This design was run with a modified .lib file in place of the original IHP SG13G2 PDK's. Gate delays, capacitances and power were changed (see the excerpt below), so these are not the results of the original IHP SG13G2. The PDK's .lef, .gds and wire RC files are unchanged.

--- src/rtl/mem_arbiter_if.sv ---
// Bundle of the arbiter's request, response and byte-wide RAM signals.
// The slave modport is the arbiter's view; master is the decoder/LSB/RAM side.
interface mem_arbiter_if;
    logic        rdy_in;
    logic        clear;
    logic        if_enable;
    logic [31:0] if_addr;
    logic        inst_ready;
    logic [31:0] inst;
    logic        lsb_enable;
    logic [3:0]  lsb_type;
    logic [31:0] lsb_addr;
    logic [31:0] lsb_wdata;
    logic        lsb_ready;
    logic [31:0] lsb_rdata;
    logic [7:0]  mem_din;
    logic [7:0]  mem_dout;
    logic [31:0] mem_a;
    logic        mem_wr;
    logic        io_buffer_full;

    modport slave (
        input  rdy_in, clear, if_enable, if_addr, lsb_enable, lsb_type,
               lsb_addr, lsb_wdata, mem_din, io_buffer_full,
        output inst_ready, inst, lsb_ready, lsb_rdata, mem_dout, mem_a, mem_wr
    );

    modport master (
        output rdy_in, clear, if_enable, if_addr, lsb_enable, lsb_type,
               lsb_addr, lsb_wdata, mem_din, io_buffer_full,
        input  inst_ready, inst, lsb_ready, lsb_rdata, mem_dout, mem_a, mem_wr
    );
endinterface

--- src/rtl/mem_arbiter.sv ---
// Byte-wide RAM port arbiter between instruction fetch and the load/store buffer.
// Optional MEM_ARB_IO_STALL_EN holds the first byte of IO-space stores while io_buffer_full=1.
module mem_arbiter (
    input  logic         clk_in,
    input  logic         rst_in,
    mem_arbiter_if.slave bus
);

    typedef enum logic [1:0] {
        IDLE  = 2'd0,
        FETCH = 2'd1,
        LOAD  = 2'd2,
        STORE = 2'd3
    } state_t;

    function automatic logic [2:0] size_of(input logic [2:0] f3);
        case (f3[1:0])
            2'd0:    size_of = 3'd1;
            2'd1:    size_of = 3'd2;
            default: size_of = 3'd4;
        endcase
    endfunction

    function automatic logic [31:0] extend(input logic [31:0] raw, input logic [2:0] f3);
        case (f3[1:0])
            2'd0:    extend = f3[2] ? {24'd0, raw[7:0]}  : {{24{raw[7]}}, raw[7:0]};
            2'd1:    extend = f3[2] ? {16'd0, raw[15:0]} : {{16{raw[15]}}, raw[15:0]};
            default: extend = raw;
        endcase
    endfunction

    state_t      state_r, state_n;
    logic [2:0]  cnt_r, cnt_n;
    logic [31:0] base_r, base_n;
    logic [2:0]  f3_r, f3_n;
    logic [31:0] wdata_r, wdata_n;
    logic [31:0] buf_r, buf_n;
    logic        last_lsb_r, last_lsb_n;
    logic        inst_ready_r, inst_ready_n;
    logic [31:0] inst_r, inst_n;
    logic        lsb_ready_r, lsb_ready_n;
    logic [31:0] lsb_rdata_r, lsb_rdata_n;
    logic [31:0] mem_a_r, mem_a_n;
    logic [7:0]  mem_dout_r, mem_dout_n;
    logic        wr_r, wr_n;

    logic [2:0]  size_s;
    logic [2:0]  cnt_inc_s;
    logic [1:0]  lane_s;
    logic [31:0] addr_inc_s;
    logic [31:0] word_s;
    logic        stall_s;

    assign size_s     = size_of(f3_r);
    assign cnt_inc_s  = cnt_r + 3'd1;
    assign lane_s     = cnt_r[1:0] - 2'd1;
    assign addr_inc_s = base_r + {29'd0, cnt_inc_s};

`ifdef MEM_ARB_IO_STALL_EN
    assign stall_s = (state_r == STORE) && (cnt_r == 3'd0) &&
                     (base_r[17:16] == 2'b11) && bus.io_buffer_full;
`else
    logic io_unused_s;
    assign io_unused_s = bus.io_buffer_full;
    assign stall_s     = 1'b0;
`endif

    // Read data arrives one cycle behind its address, so the byte on mem_din belongs to lane cnt-1.
    always_comb begin
        word_s = buf_r;
        if (cnt_r != 3'd0) begin
            word_s[{lane_s, 3'b000} +: 8] = bus.mem_din;
        end else begin
            word_s = buf_r;
        end
    end

    // Next-state and next-register values for the whole arbiter.
    always_comb begin
        state_n      = state_r;
        cnt_n        = cnt_r;
        base_n       = base_r;
        f3_n         = f3_r;
        wdata_n      = wdata_r;
        buf_n        = buf_r;
        last_lsb_n   = last_lsb_r;
        inst_ready_n = 1'b0;
        inst_n       = inst_r;
        lsb_ready_n  = 1'b0;
        lsb_rdata_n  = lsb_rdata_r;
        mem_a_n      = mem_a_r;
        mem_dout_n   = mem_dout_r;
        wr_n         = wr_r;
        case (state_r)
            IDLE: begin
                if (!bus.clear && (bus.lsb_enable || bus.if_enable)) begin
                    cnt_n = 3'd0;
                    buf_n = 32'd0;
                    // Round-robin on a tie: the requester not served last wins.
                    if (bus.lsb_enable && (!bus.if_enable || !last_lsb_r)) begin
                        base_n     = bus.lsb_addr;
                        f3_n       = bus.lsb_type[2:0];
                        wdata_n    = bus.lsb_wdata;
                        mem_a_n    = bus.lsb_addr;
                        last_lsb_n = 1'b1;
                        if (bus.lsb_type[3]) begin
                            state_n    = STORE;
                            wr_n       = 1'b1;
                            mem_dout_n = bus.lsb_wdata[7:0];
                        end else begin
                            state_n = LOAD;
                        end
                    end else begin
                        base_n     = bus.if_addr;
                        f3_n       = 3'd2;
                        mem_a_n    = bus.if_addr;
                        last_lsb_n = 1'b0;
                        state_n    = FETCH;
                    end
                end else begin
                    state_n = IDLE;
                end
            end
            FETCH, LOAD: begin
                if (bus.clear) begin
                    state_n = IDLE;
                    cnt_n   = 3'd0;
                    wr_n    = 1'b0;
                end else if (cnt_r == size_s) begin
                    state_n = IDLE;
                    cnt_n   = 3'd0;
                    if (state_r == FETCH) begin
                        inst_n       = word_s;
                        inst_ready_n = 1'b1;
                    end else begin
                        lsb_rdata_n = extend(word_s, f3_r);
                        lsb_ready_n = 1'b1;
                    end
                end else begin
                    buf_n   = word_s;
                    cnt_n   = cnt_inc_s;
                    mem_a_n = addr_inc_s;
                end
            end
            STORE: begin
                // Stores are issued only at commit, so clear does not abort them.
                if (stall_s) begin
                    state_n = STORE;
                end else if (cnt_r == size_s - 3'd1) begin
                    state_n     = IDLE;
                    cnt_n       = 3'd0;
                    wr_n        = 1'b0;
                    lsb_ready_n = 1'b1;
                end else begin
                    cnt_n      = cnt_inc_s;
                    mem_a_n    = addr_inc_s;
                    mem_dout_n = wdata_r[{cnt_inc_s[1:0], 3'b000} +: 8];
                end
            end
            default: begin
                state_n = IDLE;
                cnt_n   = 3'd0;
                wr_n    = 1'b0;
            end
        endcase
    end

    // State and output registers; everything freezes while rdy_in is low.
    always_ff @(posedge clk_in or posedge rst_in) begin
        if (rst_in) begin
            state_r      <= IDLE;
            cnt_r        <= 3'd0;
            base_r       <= 32'd0;
            f3_r         <= 3'd0;
            wdata_r      <= 32'd0;
            buf_r        <= 32'd0;
            last_lsb_r   <= 1'b0;
            inst_ready_r <= 1'b0;
            inst_r       <= 32'd0;
            lsb_ready_r  <= 1'b0;
            lsb_rdata_r  <= 32'd0;
            mem_a_r      <= 32'd0;
            mem_dout_r   <= 8'd0;
            wr_r         <= 1'b0;
        end else if (bus.rdy_in) begin
            state_r      <= state_n;
            cnt_r        <= cnt_n;
            base_r       <= base_n;
            f3_r         <= f3_n;
            wdata_r      <= wdata_n;
            buf_r        <= buf_n;
            last_lsb_r   <= last_lsb_n;
            inst_ready_r <= inst_ready_n;
            inst_r       <= inst_n;
            lsb_ready_r  <= lsb_ready_n;
            lsb_rdata_r  <= lsb_rdata_n;
            mem_a_r      <= mem_a_n;
            mem_dout_r   <= mem_dout_n;
            wr_r         <= wr_n;
        end
    end

    assign bus.inst_ready = inst_ready_r;
    assign bus.inst       = inst_r;
    assign bus.lsb_ready  = lsb_ready_r;
    assign bus.lsb_rdata  = lsb_rdata_r;
    assign bus.mem_a      = mem_a_r;
    assign bus.mem_dout   = mem_dout_r;
    assign bus.mem_wr     = wr_r & bus.rdy_in & ~stall_s;

endmodule

--- src/flat_wrapper.sv ---
// flat-port wrapper written by rule: the top's interface ports become plain ports
module mem_arbiter_flat 
  (clk_in, rst_in, bus_rdy_in, bus_clear, bus_if_enable, bus_if_addr, bus_lsb_enable, bus_lsb_type, bus_lsb_addr, bus_lsb_wdata, bus_mem_din, bus_io_buffer_full, bus_inst_ready, bus_inst, bus_lsb_ready, bus_lsb_rdata, bus_mem_dout, bus_mem_a, bus_mem_wr);
  mem_arbiter_if bus_i ();
  input  logic clk_in;
  input  logic rst_in;
  input wire logic [$bits(bus_i.rdy_in)-1:0] bus_rdy_in;
  input wire logic [$bits(bus_i.clear)-1:0] bus_clear;
  input wire logic [$bits(bus_i.if_enable)-1:0] bus_if_enable;
  input wire logic [$bits(bus_i.if_addr)-1:0] bus_if_addr;
  input wire logic [$bits(bus_i.lsb_enable)-1:0] bus_lsb_enable;
  input wire logic [$bits(bus_i.lsb_type)-1:0] bus_lsb_type;
  input wire logic [$bits(bus_i.lsb_addr)-1:0] bus_lsb_addr;
  input wire logic [$bits(bus_i.lsb_wdata)-1:0] bus_lsb_wdata;
  input wire logic [$bits(bus_i.mem_din)-1:0] bus_mem_din;
  input wire logic [$bits(bus_i.io_buffer_full)-1:0] bus_io_buffer_full;
  output wire logic [$bits(bus_i.inst_ready)-1:0] bus_inst_ready;
  output wire logic [$bits(bus_i.inst)-1:0] bus_inst;
  output wire logic [$bits(bus_i.lsb_ready)-1:0] bus_lsb_ready;
  output wire logic [$bits(bus_i.lsb_rdata)-1:0] bus_lsb_rdata;
  output wire logic [$bits(bus_i.mem_dout)-1:0] bus_mem_dout;
  output wire logic [$bits(bus_i.mem_a)-1:0] bus_mem_a;
  output wire logic [$bits(bus_i.mem_wr)-1:0] bus_mem_wr;
  assign bus_i.rdy_in = bus_rdy_in;
  assign bus_i.clear = bus_clear;
  assign bus_i.if_enable = bus_if_enable;
  assign bus_i.if_addr = bus_if_addr;
  assign bus_i.lsb_enable = bus_lsb_enable;
  assign bus_i.lsb_type = bus_lsb_type;
  assign bus_i.lsb_addr = bus_lsb_addr;
  assign bus_i.lsb_wdata = bus_lsb_wdata;
  assign bus_i.mem_din = bus_mem_din;
  assign bus_i.io_buffer_full = bus_io_buffer_full;
  assign bus_inst_ready = bus_i.inst_ready;
  assign bus_inst = bus_i.inst;
  assign bus_lsb_ready = bus_i.lsb_ready;
  assign bus_lsb_rdata = bus_i.lsb_rdata;
  assign bus_mem_dout = bus_i.mem_dout;
  assign bus_mem_a = bus_i.mem_a;
  assign bus_mem_wr = bus_i.mem_wr;
  mem_arbiter u_core (.clk_in(clk_in), .rst_in(rst_in), .bus(bus_i));
endmodule
--- config.mk ---
export PLATFORM = ihp-sg13g2
export DESIGN_NAME = mem_arbiter_flat
export DESIGN_NICKNAME = d
export VERILOG_FILES = /design/src/rtl/mem_arbiter_if.sv /design/src/rtl/mem_arbiter.sv /design/src/flat_wrapper.sv
export SDC_FILE = /design/constraint.sdc
export NUM_CORES = 1
export LEC_CHECK = 0
export BUFFER_PORTS_ARGS = -buffer_cell sg13g2_buf_2
export CAP_MARGIN = 0
export CORE_AREA = 24 24 167 276
export DETAILED_ROUTE_END_ITERATION = 12
export DIE_AREA = 0 0 191 300
export LIB_FILES = /design/modified/sg13g2_stdcell_typ_1p20V_25C.lib
export PLACE_DENSITY = 0.81
export SETUP_SLACK_MARGIN = 0.4
export SLEW_MARGIN = 20
export SYNTH_ARGS = -nofsm -noshare
export SYNTH_HDL_FRONTEND = slang
export SYNTH_SLANG_ARGS = --single-unit
--- constraint.sdc ---
create_clock -name clk_in -period 8.7 [get_ports clk_in]
set_clock_uncertainty 0.15 [all_clocks]
set_input_delay 1.74 -clock clk_in [delete_from_list [all_inputs] [get_ports clk_in]]
set_output_delay 1.74 -clock clk_in [all_outputs]
set_load 0.03 [all_outputs]
--- ihp-sg13g2_excerpts/config.mk ---
# Excerpt of ihp-sg13g2/config.mk
# A value set with ?= is a default, which the design's own settings replace.
export DONT_USE_CELLS += \
sg13g2_lgcp_1 \
sg13g2_sighold \
sg13g2_slgcp_1 \
sg13g2_dfrbp_2
export CORE_MARGIN ?= 17.5
export PLACE_DENSITY ?= 0.65
export MIN_ROUTING_LAYER    ?= Metal2
export MAX_ROUTING_LAYER    ?= Metal5
--- ihp-sg13g2_excerpts/tech.lef ---
# Excerpt of ihp-sg13g2/lef/sg13g2_tech.lef
LAYER Metal2
  TYPE ROUTING ;
  DIRECTION VERTICAL ;
  PITCH 0.48 ;
  WIDTH 0.20 ;
END Metal2
LAYER Metal3
  TYPE ROUTING ;
  DIRECTION HORIZONTAL ;
  PITCH 0.42 ;
  WIDTH 0.20 ;
END Metal3
LAYER Metal4
  TYPE ROUTING ;
  DIRECTION VERTICAL ;
  PITCH 0.48 ;
  WIDTH 0.20 ;
END Metal4
LAYER Metal5
  TYPE ROUTING ;
  DIRECTION HORIZONTAL ;
  PITCH 0.42 ;
  WIDTH 0.20 ;
END Metal5
# Excerpt of ihp-sg13g2/lef/sg13g2_stdcell.lef
SITE CoreSite
  CLASS CORE ;
  SIZE 0.48 BY 3.78 ;
END CoreSite
--- ihp-sg13g2_excerpts/setRC.tcl ---
# Excerpt of ihp-sg13g2/setRC.tcl
# Resistance in kohm and capacitance in pF, per um of wire. Final timing uses extracted values instead.
set_layer_rc -layer Metal2 -resistance 2.53519E-03 -capacitance 1.69121E-04
set_layer_rc -layer Metal3 -resistance 1.54329E-03 -capacitance 1.82832E-04
set_layer_rc -layer Metal4 -resistance 6.31424E-04 -capacitance 1.66454E-04
set_layer_rc -layer Metal5 -resistance 6.84051E-04 -capacitance 8.57431E-05
set_wire_rc -signal -resistance 2.07259E-03 -capacitance 1.73072E-04
set_wire_rc -clock -resistance 2.48603E-03 -capacitance 1.44812E-04
--- ihp-sg13g2_excerpts/modified/cells.lib ---
/* Modified .lib (not the original IHP SG13G2 values) */
/* An excerpt, not the whole library; the values are the modified ones that the flow read. It holds,
   for a selection of cell families, the type with the most instances after synthesis of run 1. Some
   cells of the worst setup path after layout of run 1 are included. Delay tables are given for some
   arcs of that path, cut to the rows and columns near its slews and loads. The other tables are
   samples, cut to their first index points. Other cells, attributes and tables are omitted. */
/* /design/modified/sg13g2_stdcell_typ_1p20V_25C.lib (modified) */
library (sg13g2_stdcell_typ_1p20V_25C) {
  delay_model : table_lookup;
  capacitive_load_unit (1,pf);
  leakage_power_unit : "1pW";
  time_unit : "1ns";
  voltage_unit : "1V";
  input_threshold_pct_fall : 50;
  input_threshold_pct_rise : 50;
  nom_voltage : 1.2;
  output_threshold_pct_fall : 50;
  output_threshold_pct_rise : 50;
  slew_lower_threshold_pct_fall : 20;
  slew_lower_threshold_pct_rise : 20;
  slew_upper_threshold_pct_fall : 80;
  slew_upper_threshold_pct_rise : 80;
  power_lut_template (POWER_7x7ds1) {
    variable_1 : input_transition_time;
    variable_2 : total_output_net_capacitance;
  }
  lu_table_template (TIMING_DELAY_7x7ds1) {
    variable_1 : input_net_transition;
    variable_2 : total_output_net_capacitance;
  }
  power_lut_template (passive_POWER_7x1ds1) {
    variable_1 : input_transition_time;
  }
  cell (sg13g2_a21oi_1) {
    area : 9.072;
    cell_leakage_power : 108.753;
    pin (Y) {
      direction : "output";
      function : "!((A1*A2)+B1)";
      timing () {
        related_pin : "A1";
        timing_sense : negative_unate;
        timing_type : combinational;
        cell_rise (TIMING_DELAY_7x7ds1) {
          index_1 ("0.0186, 0.0966");
          index_2 ("0.001, 0.0234, 0.039");
          values ( \
            "0.0623906, 0.237675, 0.357419", \
            "0.0966216, 0.280845, 0.401153" \
          );
        }
      }
      internal_power () {
        related_pin : "B1";
        rise_power (POWER_7x7ds1) {
          index_1 ("0.0186, 0.0966");
          index_2 ("0.001, 0.0234");
          values ( \
            "0.00167563, 0.00200996", \
            "0.00163122, 0.00182401" \
          );
        }
      }
    }
    pin (A1) {
      direction : "input";
      capacitance : 0.0030742;
    }
    pin (A2) {
      direction : "input";
      capacitance : 0.00311048;
    }
    pin (B1) {
      direction : "input";
      capacitance : 0.00293586;
    }
  }
  cell (sg13g2_and2_1) {
    area : 9.072;
    cell_leakage_power : 132.106;
    pin (X) {
      direction : "output";
      function : "(A*B)";
      timing () {
        related_pin : "A";
        timing_sense : positive_unate;
        timing_type : combinational;
        cell_rise (TIMING_DELAY_7x7ds1) {
          index_1 ("0.0966, 0.174, 0.3294");
          index_2 ("0.001, 0.0234");
          values ( \
            "0.0817444, 0.139643", \
            "0.0992771, 0.157862", \
            "0.124057, 0.185063" \
          );
        }
      }
    }
    pin (A) {
      direction : "input";
      capacitance : 0.00284767;
    }
    pin (B) {
      direction : "input";
      capacitance : 0.00284045;
    }
  }
  cell (sg13g2_buf_1) {
    area : 7.2576;
    cell_leakage_power : 110.317;
    pin (X) {
      direction : "output";
      function : "A";
    }
    pin (A) {
      direction : "input";
      capacitance : 0.00194652;
    }
  }
  cell (sg13g2_buf_2) {
    area : 9.072;
    pin (X) {
      direction : "output";
      function : "A";
      timing () {
        related_pin : "A";
        timing_sense : positive_unate;
        timing_type : combinational;
        cell_rise (TIMING_DELAY_7x7ds1) {
          index_1 ("0.0186, 0.0966");
          index_2 ("0.001, 0.0468, 0.078");
          values ( \
            "0.0650392, 0.146394, 0.197162", \
            "0.10847, 0.191079, 0.24179" \
          );
        }
      }
    }
    pin (A) {
      direction : "input";
      capacitance : 0.00225256;
    }
  }
  cell (sg13g2_dfrbpq_1) {
    area : 48.9888;
    cell_leakage_power : 377.782;
    pin (Q) {
      direction : "output";
      function : "IQ";
      timing () {
        related_pin : "CLK";
        timing_sense : non_unate;
        timing_type : rising_edge;
        cell_rise (TIMING_DELAY_7x7ds1) {
          index_1 ("0.0186, 0.0966, 0.174");
          index_2 ("0.001, 0.0234");
          values ( \
            "0.173506, 0.245927", \
            "0.21521, 0.288269", \
            "0.243703, 0.316628" \
          );
        }
      }
    }
    pin (CLK) {
      direction : "input";
      capacitance : 0.00357289;
      internal_power () {
        rise_power (passive_POWER_7x1ds1) {
          index_1 ("0.0186, 0.0966, 0.174");
          values ( \
            "0.00883744, 0.0085284, 0.00854952" \
          );
        }
      }
    }
    pin (D) {
      direction : "input";
      capacitance : 0.00183131;
    }
    pin (RESET_B) {
      direction : "input";
      capacitance : 0.00656179;
    }
    ff (IQ,IQN) {
      clear : "RESET_B'";
      clocked_on : "CLK";
      next_state : "D";
    }
  }
  cell (sg13g2_inv_1) {
    area : 5.4432;
    cell_leakage_power : 74.3438;
    pin (Y) {
      direction : "output";
      function : "!(A)";
      timing () {
        related_pin : "A";
        timing_sense : negative_unate;
        timing_type : combinational;
        cell_rise (TIMING_DELAY_7x7ds1) {
          index_1 ("0.0186, 0.0966, 0.174");
          index_2 ("0.001, 0.0234");
          values ( \
            "0.0220042, 0.0908397", \
            "0.0426217, 0.136296", \
            "0.0529215, 0.172302" \
          );
        }
      }
    }
    pin (A) {
      direction : "input";
      capacitance : 0.00349829;
    }
  }
  cell (sg13g2_mux2_1) {
    area : 18.144;
    cell_leakage_power : 315.314;
    pin (X) {
      direction : "output";
      function : "(!S*A0)+(S*A1)";
      timing () {
        related_pin : "A0";
        timing_sense : positive_unate;
        timing_type : combinational;
        cell_rise (TIMING_DELAY_7x7ds1) {
          index_1 ("0.0186, 0.0966");
          index_2 ("0.001, 0.0234, 0.039");
          values ( \
            "0.107312, 0.203237, 0.263532", \
            "0.155551, 0.251927, 0.312353" \
          );
        }
      }
      internal_power () {
        related_pin : "S";
        rise_power (POWER_7x7ds1) {
          index_1 ("0.0186, 0.0966, 0.174");
          index_2 ("0.001, 0.0234, 0.039");
          values ( \
            "0.0087137, 0.00907908, 0.00910548", \
            "0.00862601, 0.00897286, 0.00902892", \
            "0.00859606, 0.00887494, 0.00893408" \
          );
        }
      }
    }
    pin (A0) {
      direction : "input";
      capacitance : 0.00244688;
    }
    pin (A1) {
      direction : "input";
      capacitance : 0.00253846;
    }
    pin (S) {
      direction : "input";
      capacitance : 0.00444427;
    }
  }
  cell (sg13g2_nand2_1) {
    area : 7.2576;
    cell_leakage_power : 96.6823;
    pin (Y) {
      direction : "output";
      function : "!(A*B)";
      timing () {
        related_pin : "A";
        timing_sense : negative_unate;
        timing_type : combinational;
        cell_rise (TIMING_DELAY_7x7ds1) {
          index_1 ("0.0186, 0.0966, 0.174");
          index_2 ("0.001, 0.0234, 0.039");
          values ( \
            "0.0199918, 0.0764371, 0.114484", \
            "0.0384609, 0.113971, 0.153376", \
            "0.0476778, 0.143711, 0.187822" \
          );
        }
      }
    }
    pin (A) {
      direction : "input";
      capacitance : 0.00320338;
    }
    pin (B) {
      direction : "input";
      capacitance : 0.00330571;
    }
  }
  cell (sg13g2_nor2_1) {
    area : 7.2576;
    cell_leakage_power : 104.484;
    pin (Y) {
      direction : "output";
      function : "!(A+B)";
      timing () {
        related_pin : "A";
        timing_sense : negative_unate;
        timing_type : combinational;
        cell_rise (TIMING_DELAY_7x7ds1) {
          index_1 ("0.0186, 0.0966");
          index_2 ("0.001, 0.0234, 0.039");
          values ( \
            "0.0411089, 0.169459, 0.257442", \
            "0.0642984, 0.199959, 0.288239" \
          );
        }
      }
    }
    pin (A) {
      direction : "input";
      capacitance : 0.00261498;
    }
    pin (B) {
      direction : "input";
      capacitance : 0.00251039;
    }
  }
  cell (sg13g2_o21ai_1) {
    area : 9.072;
    cell_leakage_power : 86.1152;
    pin (Y) {
      direction : "output";
      function : "!((A1+A2)*B1)";
      timing () {
        related_pin : "A1";
        timing_sense : negative_unate;
        timing_type : combinational;
        cell_rise (TIMING_DELAY_7x7ds1) {
          index_1 ("0.0186, 0.0966");
          index_2 ("0.001, 0.0234");
          values ( \
            "0.0675099, 0.225863", \
            "0.0963018, 0.258592" \
          );
        }
      }
    }
    pin (A1) {
      direction : "input";
      capacitance : 0.00320297;
    }
    pin (A2) {
      direction : "input";
      capacitance : 0.00317357;
    }
    pin (B1) {
      direction : "input";
      capacitance : 0.00304915;
    }
  }
  cell (sg13g2_or2_1) {
    area : 9.072;
    cell_leakage_power : 78.1286;
    pin (X) {
      direction : "output";
      function : "(A+B)";
      timing () {
        related_pin : "A";
        timing_sense : positive_unate;
        timing_type : combinational;
        cell_rise (TIMING_DELAY_7x7ds1) {
          index_1 ("0.0186, 0.0966, 0.174");
          index_2 ("0.001, 0.0234");
          values ( \
            "0.047348, 0.102766", \
            "0.0785655, 0.134424", \
            "0.0986975, 0.155286" \
          );
        }
      }
    }
    pin (A) {
      direction : "input";
      capacitance : 0.00214781;
    }
    pin (B) {
      direction : "input";
      capacitance : 0.00199849;
    }
  }
  cell (sg13g2_xor2_1) {
    area : 14.5152;
    cell_leakage_power : 240.262;
    pin (X) {
      direction : "output";
      function : "(A^B)";
      timing () {
        related_pin : "A";
        timing_sense : non_unate;
        timing_type : combinational;
        cell_rise (TIMING_DELAY_7x7ds1) {
          index_1 ("0.0186, 0.0966");
          index_2 ("0.001, 0.0234");
          values ( \
            "0.0816294, 0.265027", \
            "0.121402, 0.311036" \
          );
        }
      }
    }
    pin (A) {
      direction : "input";
      capacitance : 0.00574527;
    }
    pin (B) {
      direction : "input";
      capacitance : 0.00513561;
    }
  }
}
The following results are with the modified .lib, not the original.
# --- Use of the excerpt's cells after synthesis of run 1 ---
synth_cells_by_type:
  columns: ["cell_type", "count", "area_um2"]
  rows:
  - ["dfrbpq_1", 212, 10385.6]
  - ["mux2_1", 181, 3284.1]
  - ["a21oi_1", 92, 834.6]
  - ["nor2_1", 70, 508.0]
  - ["o21ai_1", 67, 607.8]
  - ["nand2_1", 60, 435.5]
  - ["buf_1", 48, 348.4]
  - ["and2_1", 31, 281.2]
  - ["buf_2", 30, 272.2]
  - ["inv_1", 29, 157.9]
  - ["xor2_1", 26, 377.4]
  - ["or2_1", 3, 27.2]
  - ["other types (22)", 150, 2142.6]
  - ["total", 999, 19662.4]

# --- Worst setup path after layout of run 1, arc by arc ---
# Extracted parasitics: loads include the wires, and delays are computed at the effective capacitance, not at the whole load.
layout_path_start:
  path_kind: "input port to output port"
  input_arrival_ns: 1.7400
layout_path_arcs:
  columns: ["cell_type", "pins", "edge_in_out", "wire_delay_in_ns", "input_slew_ns", "fanout", "load_cap_pF", "arc_delay_ns"]
  rows:
  - ["buf_2", "A -> X", "rise -> rise", 0.0000, 0.0001, 8, 0.0469, 0.1350]
  - ["and2_1", "A -> X", "rise -> rise", 0.0005, 0.1186, 1, 0.0035, 0.0933]
  - ["buf_2", "A -> X", "rise -> rise", 0.0000, 0.0259, 1, 0.0339, 0.1274]
layout_path_end:
  arrival_ns: 2.0968
  t_required_ns: 6.8100
  path_slack_ns: 4.7132

The following results are with the modified .lib, not the original.
==> results of run 1 <==
==> kinds of logic (layout without fill, tap and decap cells) <==
family | Yosys count | in the layout | share of synthesized area, %
AND/OR/NAND/NOR | 251 | 251 | 11.1
multiplexers | 189 | 189 | 18.3
AO/OA/AOI/OAI | 189 | 189 | 9.28
XOR/XNOR | 34 | 34 | 2.51
buffers and inverters | 124 | 397 | 6.08
flip-flops | 212 | 212 | 52.8
==> worst max-delay path, stage by stage <==
cell,delay [ps]
buf_2,130
and2_1,90
buf_2,130
==> cell usage in the layout (no fill, tap or decap), drive strengths merged <==
| master | instances |
|---|---|
| a21o | 17 |
| a21oi | 93 |
| a221oi | 6 |
| a22oi | 6 |
| and2 | 31 |
| and3 | 5 |
| and4 | 5 |
| buf | 368 |
| dfrbpq | 212 |
| inv | 29 |
| mux2 | 181 |
| mux4 | 8 |
| nand2 | 60 |
| nand2b | 7 |
| nand3 | 15 |
| nand4 | 22 |
| nor2 | 71 |
| nor2b | 17 |
| nor3 | 5 |
| nor4 | 8 |
| o21ai | 67 |
| or2 | 3 |
| or3 | 2 |
| xnor2 | 8 |
| xor2 | 26 |
==> per-stage QoR <==
step	util, %	cells
after floorplan	-	999
after global placement	60.3	1238
after detailed placement	60.3	1238
after CTS	64.3	1272
after global routing	64.3	1272
final	64.3	1272
==> routing by layer <==
layer | routed length (µm) | share of wire (%) | global-route usage (%) | vias to the layer above
Metal5 | 18 | 0.046 | 0 | -
Metal2 | 21800 | 55 | 24.2 | 3742
Metal4 | 937 | 2.4 | 0.0933 | 3
Metal3 | 16800 | 42 | 13.6 | 167
Metal1 | - | - | - | 4189
==> cell type report <==
type                    count  area, µm²
flip-flops and latches    212      10400
multi-input cells         663       8080
fillers                  1650      12700
repair buffers            334       2820
inverters                  29        158
clock buffers              34       1430
==> worst min path at each step <==
stage               cells after the start  slack (ps)              startpoint                     end
floorplan                               2         130        u_core.buf_r[26]        u_core.buf_r[26]
global placement                        2         140        u_core.buf_r[10]        u_core.buf_r[10]
detailed placement                      2         150  u_core.bus.mem_dout[1]  u_core.bus.mem_dout[1]
CTS                                     2         160  u_core.bus.mem_dout[2]  u_core.bus.mem_dout[2]
global route                            2         180  u_core.bus.mem_dout[3]  u_core.bus.mem_dout[3]
finish                                  2         160  u_core.bus.mem_dout[1]  u_core.bus.mem_dout[1]
==> flip-flops by register name, indices dropped and copies added (netlist names) <==
name                   count
u_core.bus.lsb_ready       1
u_core.wr_r                1
u_core.wdata_r            32
u_core.bus.mem_a          32
u_core.bus.mem_dout        8
u_core.base_r             32
u_core.bus.inst_ready      1
u_core.state_r             2
u_core.buf_r              32
u_core.f3_r                3
u_core.bus.inst           32
u_core.bus.lsb_rdata      32
u_core.last_lsb_r          1
u_core.cnt_r               3
==> power groups by stage <==
stage	combinational, mW	clock, mW	sequential [mW]
after global placement	0.978	0	1.58
after floorplan	0.643	0	1.69
after global routing	1.09	0.764	1.61
after detailed placement	1.00	0	1.59
final	0.997	0.723	1.58
after CTS	1.00	0.730	1.59
==> results.md, run 1 <==
* Outcome: completed
* Switch Pwr at 1.02 mW
* Core area at 35600 µm²
* Port Buf Inserts at 220
* Routed WL per cell at 31.1 µm
* Vias in the first global route at 8475
* Final setup violation count at 0
* Ys flop type: dfrbpq_1
* Largest net degree at the start of global routing at 9
* CTS root buf: buf_8
* Well Taps at 0
* Pins over their fanout limit at 0
* Pwr Density at 144 nW/µm²
* Fin area at 22900 µm²
* H-tree levels at 2
* Post-CTS Resized at 0
* Post-route DRC at 0
* HP Class: flop to flop
* WP data required at 6810 ps
* Crit path from: bus_rdy_in
* Post-Syn Instances at 999
* Final min period at 3990 ps
* TritonCTS Sinks at 212
* Crit path to: bus_mem_wr
* Via/cell ratio at 6.37
* Final nets at 1387
* Antenna violations before repair at 0
* Worst setup margin at 4710 ps
* Top-Level Pins at 222
* Routed WL at 39500 µm
* Via Count at 8101
* Total CTS buffers at 32
* Setup slack, reg-to-reg at 5350 ps
* Top cells by count, synth: dfrbpq_1, mux2_1, a21oi_1
* Reg2Reg Capture Point: u_core.bus.mem_a[18]
* Remaining Overflow, GRT at 0
* Netlist Area Pre-Place at 19700 µm²
* Placed cell areas at 21400 µm²
* Register-to-Register Path Depth at 10
* Fin crit share at 45.8%
* Antenna cells at 0
* Logic pwr share at 30.2%
* Cell with the most instances after synthesis: dfrbpq_1
* Deepest clock path buffer count at 3
* Post-DP HPWL at 31600 µm
* Max-slew headroom at 61.7%
* CTS tree: done
* P_leak at 882 nW
* VDD IR max at 1.57 mV
* Clk network pwr share at 21.9%
* Total track usage at 9.17%
* Post-synthesis sequential area ratio at 52.8%
* YS warnings at 1
* # rows at 66
* Area growth, synth to finish at 16.4%
* Top cells by area, synth: dfrbpq_1, mux2_1, a21oi_1
* Setup Crit Path Kind: input pin to primary output
* Worst reg2reg path startpoint: u_core.cnt_r[0]
* Synth cell types at 34
* Final Slew Violations at 0
* Hold_buf cts at 0
* Switching power share of the total at 30.8%
* Worst slack at placement at 4310 ps
* DRT Pass-1 Iters at 5
* Top-area cell type share of the netlist area at 52.8%
* Clk slew on worst S/H paths at 30 ps
* P_int at 2.28 mW
* Initial DRC count at 440
* Initial Util at 55.3%
* Area leader, netlist: dfrbpq_1
* Antenna viol nets, final at 0
* Fmax at 251 MHz
* GPL Wtd Cong at 0.555
* Worst-Margin Slew at 959 ps
* First-pass GRT wire length at 60700 µm
* Worst hold slack at 156 ps
* Pwr Total at 3.30 mW
* Final TNS setup at 0 ps
* CP startpoint kind: input pin
* Syn Nets at 1114
* Crit Path Max Fanout at 8
* Register share of total power at 47.9%
* Die area at 57300 µm²
* Share of layout cells above drive strength 1 at 20.4%
* Skew-Pair Late Insertion Delay at 340 ps
* Syn_area_per_cell at 19.7 µm²
* Post-CTS setup buffers at 0
* Crit end category: primary output
* Fin. Hold Viols at 0
* RSZ-0062 raised after global routing: no
* Die Span Y at 300 µm
* Critical Path AT at 2100 ps
* Die Width at 191 µm
* Synth Register Bits at 212
* Max cap viols at 0
No activity file was read; power rests on OpenSTA's default activity.
==> inputs of run 2 (changes only) <==
Clock period 8.7 ns to 3.8 ns, I/O delays scaled along.
The following results are with the modified .lib, not the original.
==> run 2 against run 1 <==
Net effect: utilization grew 0.24 points; sequential share of layout area shrank 0.17 points; register-to-register slack lost 4600 ps; largest power group unchanged; clock power grew 130%; non-clock buffer count grew 10; sequential cell count is the same; combinational power grew 130%; sequential power grew 130%; first-iteration DRC count grew 7.5%.
==> results.md, run 2 (synthesis gave the netlist of run 1 again) <==
* Pwr Total at 7.57 mW (was 3.30 mW)
* Worst slack at placement at 717 ps (was 4310 ps)
* Top-Level Pins at 222 (unchanged)
* Clk network pwr share at 21.8% (was 21.9%)
* Crit-path most repeated cell: buf_1 (was buf_2)
* Crit-path slowest cell: nor4_1 (was buf_2)
* Metal4 wire len at 1170 µm (was 937 µm)
* Setup Crit Path Kind: flop to flop (was input pin to primary output)
* Clk slew on worst S/H paths at 30 ps (about the same)
* Total CTS buffers at 32 (unchanged)
* Cells after DPL at 1248 (was 1238)
* Post-CTS Resized at 0 (unchanged)
* Well Taps at 0 (unchanged)
* Final TNS setup at 0 ps (unchanged)
* Final setup violation count at 0 (unchanged)
* Initial Util at 55.3% (unchanged)
* CTS tree: done (unchanged)
* Die area at 57300 µm² (unchanged)
* Post-route DRC at 0 (unchanged)
* Final Non-Filler Cells at 1282 (was 1272)
* Commonest non-fill, non-tap cell in the layout: buf_2 (unchanged)
* Fin area at 23000 µm² (was 22900 µm²)
* Vias in the first global route at 8555 (was 8475)
* Final Slew Violations at 0 (unchanged)
* # rows at 66 (unchanged)
* Die Span Y at 300 µm (unchanged)
* RSZ-0062 raised after global routing: no (unchanged)
* Via Count at 8180 (was 8101)
* Die Width at 191 µm (unchanged)
* Crit Path Max Fanout at 8 (unchanged)
* DR WL Metal3 at 17300 µm (was 16800 µm)
* Count of buffer and inverter cells on the critical path at 3 (was 2)
* Post-CTS setup buffers at 0 (unchanged)
* Fin crit share at 81.1%
* Hold_buf cts at 0 (unchanged)
* Fin. Hold Viols at 0 (unchanged)
* Share of layout cells above drive strength 1 at 20.6% (was 20.4%)
* Antenna violations before repair at 0 (unchanged)
* Pwr Density at 330 nW/µm² (was 144 nW/µm²)
* Fmax at 325 MHz
* Worst hold slack at 155 ps (was 156 ps)
* Register share of total power at 47.7% (was 47.9%)
* Routed WL at 40300 µm (was 39500 µm)
* Critical Path AT at 3120 ps (was 2100 ps)
* Remaining Overflow, GRT at 0 (unchanged)
* CP startpoint kind: flop (was input pin)
* Outcome: completed (unchanged)
* Core area at 35600 µm² (unchanged)
* Commonest cells after routing, fill and taps aside: buf_2, dfrbpq_1, mux2_1 (unchanged)
* Area growth, synth to finish at 16.8% (was 16.4%)
* Switch Pwr at 2.34 mW (was 1.02 mW)
* Via/cell ratio at 6.38 (was 6.37)
* Logic pwr share at 30.5% (was 30.2%)
* Max-slew headroom at 60.5% (was 61.7%)
* Worst-Margin Slew at 990 ps (was 959 ps)
* Worst setup margin at 719 ps (was 4710 ps)
* Routed WL per cell at 31.4 µm (was 31.1 µm)
* Final nets at 1397 (was 1387)
* WP data required at 3840 ps (was 6810 ps)
* P_leak at 871 nW (was 882 nW)
* TritonCTS Sinks at 212 (unchanged)
* Initial DRC count at 473 (was 440)
* Crit end category: flop (was primary output)
* DRT Metal2 WL at 21800 µm (about the same)
* Pins over their fanout limit at 0 (unchanged)
* VDD IR max at 5.29 mV (was 1.57 mV)
* CTS root buf: buf_8 (unchanged)
* Placed cell areas at 21500 µm² (was 21400 µm²)
* Total track usage at 9.40% (was 9.17%)
* Largest net degree at the start of global routing at 9 (unchanged)
* Post-DP HPWL at 32200 µm (was 31600 µm)
* Skew-Pair Late Insertion Delay at 340 ps (about the same)
* HP Class: flop to flop (unchanged)
* Post-layout util at 64.6% (was 64.3%)
* First-pass GRT wire length at 61700 µm (was 60700 µm)
* Antenna cells at 0 (unchanged)
* H-tree levels at 2 (unchanged)
* Final min period at 3080 ps
* Port Buf Inserts at 220 (unchanged)
* Max cap viols at 0 (unchanged)
* Switching power share of the total at 30.9% (was 30.8%)
* Deepest clock path buffer count at 3 (unchanged)
* Crit path cell chain: buf_1 > nor2b_1 > mux2_1 > a21oi_1 > nor4_1 > buf_1 > buf_1 > nor2_1 > a21oi_1 (was buf_2 > and2_1 > buf_2)
* Family with the most delay on the worst path: simple AND/OR/NAND/NOR gates (was buffers and inverters)
* GPL Wtd Cong at 0.542 (was 0.555)
* CP peak stage delay at 790 ps (was 130 ps)
* DRT Pass-1 Iters at 5 (unchanged)
* Antenna viol nets, final at 0 (unchanged)
* P_int at 5.23 mW (was 2.28 mW)
* Fillers at 1673 (was 1650)
-- run 2: worst paths after layout --
kind                       slack (ps)                   start  depth (start not counted)                endpoint
setup / recovery                  720         u_core.cnt_r[0]                          9      u_core.bus.inst[9]
hold / removal                    150  u_core.bus.mem_dout[6]                          2  u_core.bus.mem_dout[6]
setup reg to reg                  720         u_core.cnt_r[0]                          9      u_core.bus.inst[9]
hold reg to reg                   150  u_core.bus.mem_dout[6]                          2  u_core.bus.mem_dout[6]
max in group asynchronous        1950                  rst_in                          5     u_core.bus.inst[15]
min in group asynchronous         730                  rst_in                          3       u_core.wdata_r[8]
-- run 2: final cells by class --
type | count | area, µm² | share of cell area, %
Sequential cell | 212 | 10400 | 45.2
Multi-Input combinational cell | 663 | 8080 | 35.2
Clock buffer | 34 | 1430 | 6.24
Timing Repair Buffer | 344 | 2900 | 12.6
Inverter | 29 | 163 | 0.711
-- run 2: per-layer routing --
metal / global-route usage, % / up-vias / part of all wire [%]
Metal1: - / 4217 / -
Metal3: 13.9 / 168 / 43
Metal4: 0.194 / 0 / 2.9
Metal2: 24.7 / 3795 / 54
Metal5: 0 / - / 0
-- run 2: power by group through the flow --
stage          Sequential, mW  Combinational, mW  Clock (mW)
4_1_cts                  3.62               2.32        1.67
3_5_place_dp             3.63               2.30           0
6_report                 3.61               2.31        1.65
3_3_place_gp             3.61               2.25           0
2_1_floorplan            3.83               1.47           0
5_1_grt                  3.69               2.53        1.76
-- run 2: tightest hold or removal path, stage by stage, from the launching register on --
cell,delay (ps)
dfrbpq_1,200
nand2_1,30
o21ai_1,40
==> inputs of run 3 (changes only) <==
Settings changed: ABC_AREA from default to 1, CORE_AREA 24 24 167 276 to 24 24 164 271, DIE_AREA 0 0 191 300 to 0 0 188 295, PLACE_DENSITY 0.81 to 0.82.
Clock period 3.8 ns to 3.2 ns, I/O delays scaled along.
The following results are with the modified .lib, not the original.
==> run 3 against run 2 <==
Net effect: count of clock-buffer cells in the layout did not move; clock power rose by 19%; hold slack improved by 5.7 ps; register-to-register slack got worse by 60 ps; routed wire length rose by 2.5%; fmax rose by 21%; sequential share of layout area rose by 0.57 points; first-iteration DRC count rose by 20%; critical path depth rose by 9.
==> results.md, run 3 <==
* Antenna viol nets, final at 0 (unchanged)
* Register share of total power at 50.0% (was 47.7%)
* Syn Nets at 1254 (was 1114)
* VDD IR max at 4.21 mV (was 5.29 mV)
* Syn_area_per_cell at 16.5 µm² (was 19.7 µm²)
* Post-Syn Instances at 1139 (was 999)
* Commonest non-fill, non-tap cell in the layout: o21ai_1 (was buf_2)
* Final min period at 2540 ps (was 3080 ps)
* Pwr Density at 357 nW/µm² (was 330 nW/µm²)
* Switching power share of the total at 30.3% (was 30.9%)
* Antenna cells at 0 (unchanged)
* Port Buf Inserts at 220 (unchanged)
* Synth cell types at 29 (was 34)
* Crit end category: flop (unchanged)
* Cell with the most instances after synthesis: o21ai_1 (was dfrbpq_1)
* GR Util Metal2 at 26.0% (was 24.7%)
* # rows at 64 (was 66)
* Largest net degree at the start of global routing at 9 (unchanged)
* Initial Util at 55.6% (was 55.3%)
* Final nets at 1583 (was 1397)
* Die Width at 188 µm (was 191 µm)
* Max-slew headroom at 72.3% (was 60.5%)
* Pwr Total at 8.09 mW (was 7.57 mW)
* P_leak at 763 nW (was 871 nW)
* Fmax at 393 MHz (was 325 MHz)
* Post-synthesis mux area share at 6.86% (was 18.3%)
* Via Count at 8991 (was 8180)
* Area growth, synth to finish at 20.7% (was 16.8%)
* CTS tree: done (unchanged)
* Final TNS setup at 0 ps (unchanged)
* Vias in the first global route at 8959 (was 8555)
* Fin crit share at 79.5% (was 81.1%)
* Top cells by area, synth: dfrbpq_1, o21ai_1, nand2_1 (was dfrbpq_1, mux2_1, a21oi_1)
* Final Slew Violations at 0 (unchanged)
* Xor-xnor portion of the synthesized cell area at 0.927% (was 2.51%)
* Ys flop type: dfrbpq_1 (unchanged)
* HP Class: flop to flop (unchanged)
* First-pass GRT wire length at 62800 µm (was 61700 µm)
* P_int at 5.64 mW (was 5.23 mW)
* Deepest clock path buffer count at 3 (unchanged)
* Post-synthesis simple-gate area fraction at 14.2% (was 11.1%)
* H-tree levels at 2 (unchanged)
* Metal4 Use GR at 0.447% (was 0.194%)
* Via/cell ratio at 6.12 (was 6.38)
* Crit-path most repeated cell: nand4_1 (was buf_1)
* Crit Path Max Fanout at 7 (was 8)
* Initial DRC count at 568 (was 473)
* Netlist Area Pre-Place at 18800 µm² (was 19700 µm²)
* CP startpoint kind: flop (unchanged)
* GRT Max-Usage Layer: Metal2 (unchanged)
* Fillers at 1620 (was 1673)
* Post-route DRC at 0 (unchanged)
* Area leader, netlist: dfrbpq_1 (unchanged)
* Clk slew on worst S/H paths at 30 ps (about the same)
* Antenna violations before repair at 0 (unchanged)
* Post-synthesis sequential area ratio at 55.3% (was 52.8%)
* Top-area cell type share of the netlist area at 55.3% (was 52.8%)
* Die Span Y at 295 µm (was 300 µm)
* DRT Pass-1 Iters at 5 (unchanged)
* Outcome: completed (unchanged)
* Worst hold slack at 160 ps (was 155 ps)
* Crit-path slowest cell: dfrbpq_2 (was nor4_1)
* Top-Level Pins at 222 (unchanged)
* Final setup violation count at 0 (unchanged)
* GRT Metal3 Usage at 14.0% (was 13.9%)
* Core area at 33800 µm² (was 35600 µm²)
* Fin. Hold Viols at 0 (unchanged)
* Skew-Pair Late Insertion Delay at 340 ps (about the same)
* Well Taps at 0 (unchanged)
* Total CTS buffers at 32 (unchanged)
* WP data required at 3260 ps (was 3840 ps)
* Share of layout cells above drive strength 1 at 18.5% (was 20.6%)
* Critical Path AT at 2600 ps (was 3120 ps)
* Commonest cells after routing, fill and taps aside: o21ai_1, buf_2, dfrbpq_1 (was buf_2, dfrbpq_1, mux2_1)
* Remaining Overflow, GRT at 0 (unchanged)
* RSZ-0062 raised after global routing: no (unchanged)
* Compound-gate portion of the synthesized area at 15.8% (was 9.28%)
* GPL Wtd Cong at 0.568 (was 0.542)
* CTS root buf: buf_8 (unchanged)
* Routed WL at 41300 µm (was 40300 µm)
* Worst-Margin Slew at 694 ps (was 990 ps)
* Setup Crit Path Kind: flop to flop (unchanged)
* Post-DP HPWL at 32900 µm (was 32200 µm)
* Logic pwr share at 25.6% (was 30.5%)
* YS warnings at 1 (unchanged)
* Clk network pwr share at 24.4% (was 21.8%)
* Main combinational cell family by area after synthesis: compound AO/OA/AOI/OAI gates (was multiplexers)
* CP peak stage delay at 250 ps (was 790 ps)
* Max cap viols at 0 (unchanged)
* TritonCTS Sinks at 212 (unchanged)
* Crit path cell chain: inv_1 > nand2_2 > nand3_1 > nor2b_1 > nand2_2 > nand4_1 > nor2b_2 > nand4_1 > nor2b_2 > nand4_1 > nor3_2 > nand4_1 > buf_1 > buf_1 > nor2_1 > xnor2_1 > o21ai_1 > nand2_1 (was buf_1 > nor2b_1 > mux2_1 > a21oi_1 > nor4_1 > buf_1 > buf_1 > nor2_1 > a21oi_1)
* Total track usage at 9.74% (was 9.40%)
* Switch Pwr at 2.45 mW (was 2.34 mW)
* Routed WL per cell at 28.1 µm (was 31.4 µm)
* Synth Register Bits at 212 (unchanged)
* Pins over their fanout limit at 0 (unchanged)
* Die area at 55500 µm² (was 57300 µm²)
* Top cells by count, synth: o21ai_1, dfrbpq_1, nand2_1 (was dfrbpq_1, mux2_1, a21oi_1)
==> run 3: cell types whose count changed in the layout (fill, tap and decap cells not counted), moves of 23 or more <==
| cell | delta |
|---|---|
| a21oi_1 | -50 |
| and2_1 | -27 |
| buf_1 | +23 |
| inv_1 | +95 |
| mux2_1 | -110 |
| nand2_1 | +118 |
| nand2b_1 | +52 |
| nor2_1 | -34 |
| o21ai_1 | +176 |
| xor2_1 | -24 |
==> run 3: critical path: cells and delay by family (launching register included) <==
family / cells / cell delay (ps)
buffers and inverters: 3 / 330
xor gates and xnor gates: 1 / 120
DFF: 1 / 250
AOI/OAI and AO/OA: 1 / 110
and+or+nand+nor: 13 / 1450
==> run 3: metrics by stage <==
stage / util [%] / instances / area (µm²) / worst slack (ps)
floorplan: - / 1139 / 18800 / 870
global placement: 62.6 / 1422 / 21200 / 476
detailed placement: 62.6 / 1422 / 21200 / 385
CTS: 66.9 / 1457 / 22600 / 439
global route: 67.1 / 1468 / 22700 / 414
finish: 67.1 / 1468 / 22700 / 657
==> run 3: routing by layer <==
layer / routed length (µm) / vias up
Metal5: 5 / -
Metal4: 1810 / 2
Metal1: - / 4595
Metal2: 22200 / 4165
Metal3: 17300 / 229
==> run 3: kinds of logic (layout without fill, tap and decap cells) <==
group / count (synthesis) / after routing
xor gates and xnor gates: 12 / 12
buffers and inverters: 197 / 526
DFF: 212 / 212
muxes: 71 / 71
AOI/OAI and AO/OA: 318 / 318
and+or+nand+nor: 329 / 329
==> run 3: power by group through the flow <==
stage | clock [mW] | sequential [mW] | combinational, mW
2_1_floorplan | 0 | 4.28 | 1.13
3_3_place_gp | 0 | 4.04 | 2.00
3_5_place_dp | 0 | 4.06 | 2.05
4_1_cts | 1.98 | 4.04 | 2.08
5_1_grt | 2.08 | 4.11 | 2.29
6_report | 1.97 | 4.04 | 2.07
==> run 3: timing repair <==
action,4_1_cts,5_1_grt
gates resized for setup,0,5
gates cloned,0,0
setup endpoints to repair,6,12
pin swaps,1,5
hold buffers,0,0
setup buffers,1,11
==> run 3: layout make-up <==
| type | instances | area [µm²] | share of cell area, % |
|---|---|---|---|
| sequential | 212 | 10400 | 45.8 |
| multi-input combinational | 730 | 7100 | 31.3 |
| timing repair buffer | 367 | 3080 | 13.6 |
| clock buffer | 34 | 1430 | 6.32 |
| inverter | 125 | 688 | 3.03 |
==> run 3: worst paths after layout <==
| check | startpoint | to | slack, ps | depth (start not counted) |
|---|---|---|---|---|
| worst max-delay path | u_core.cnt_r[1] | u_core.bus.mem_a[25] | 660 | 18 |
| worst max register to register | u_core.cnt_r[1] | u_core.bus.mem_a[25] | 660 | 18 |
| max in group asynchronous | rst_in | u_core.bus.inst[1] | 1570 | 5 |
| min in group asynchronous | rst_in | u_core.wdata_r[21] | 570 | 3 |
| worst min register to register | u_core.bus.mem_a[9] | u_core.bus.mem_a[9] | 160 | 2 |
| worst min-delay path | u_core.bus.mem_a[9] | u_core.bus.mem_a[9] | 160 | 2 |
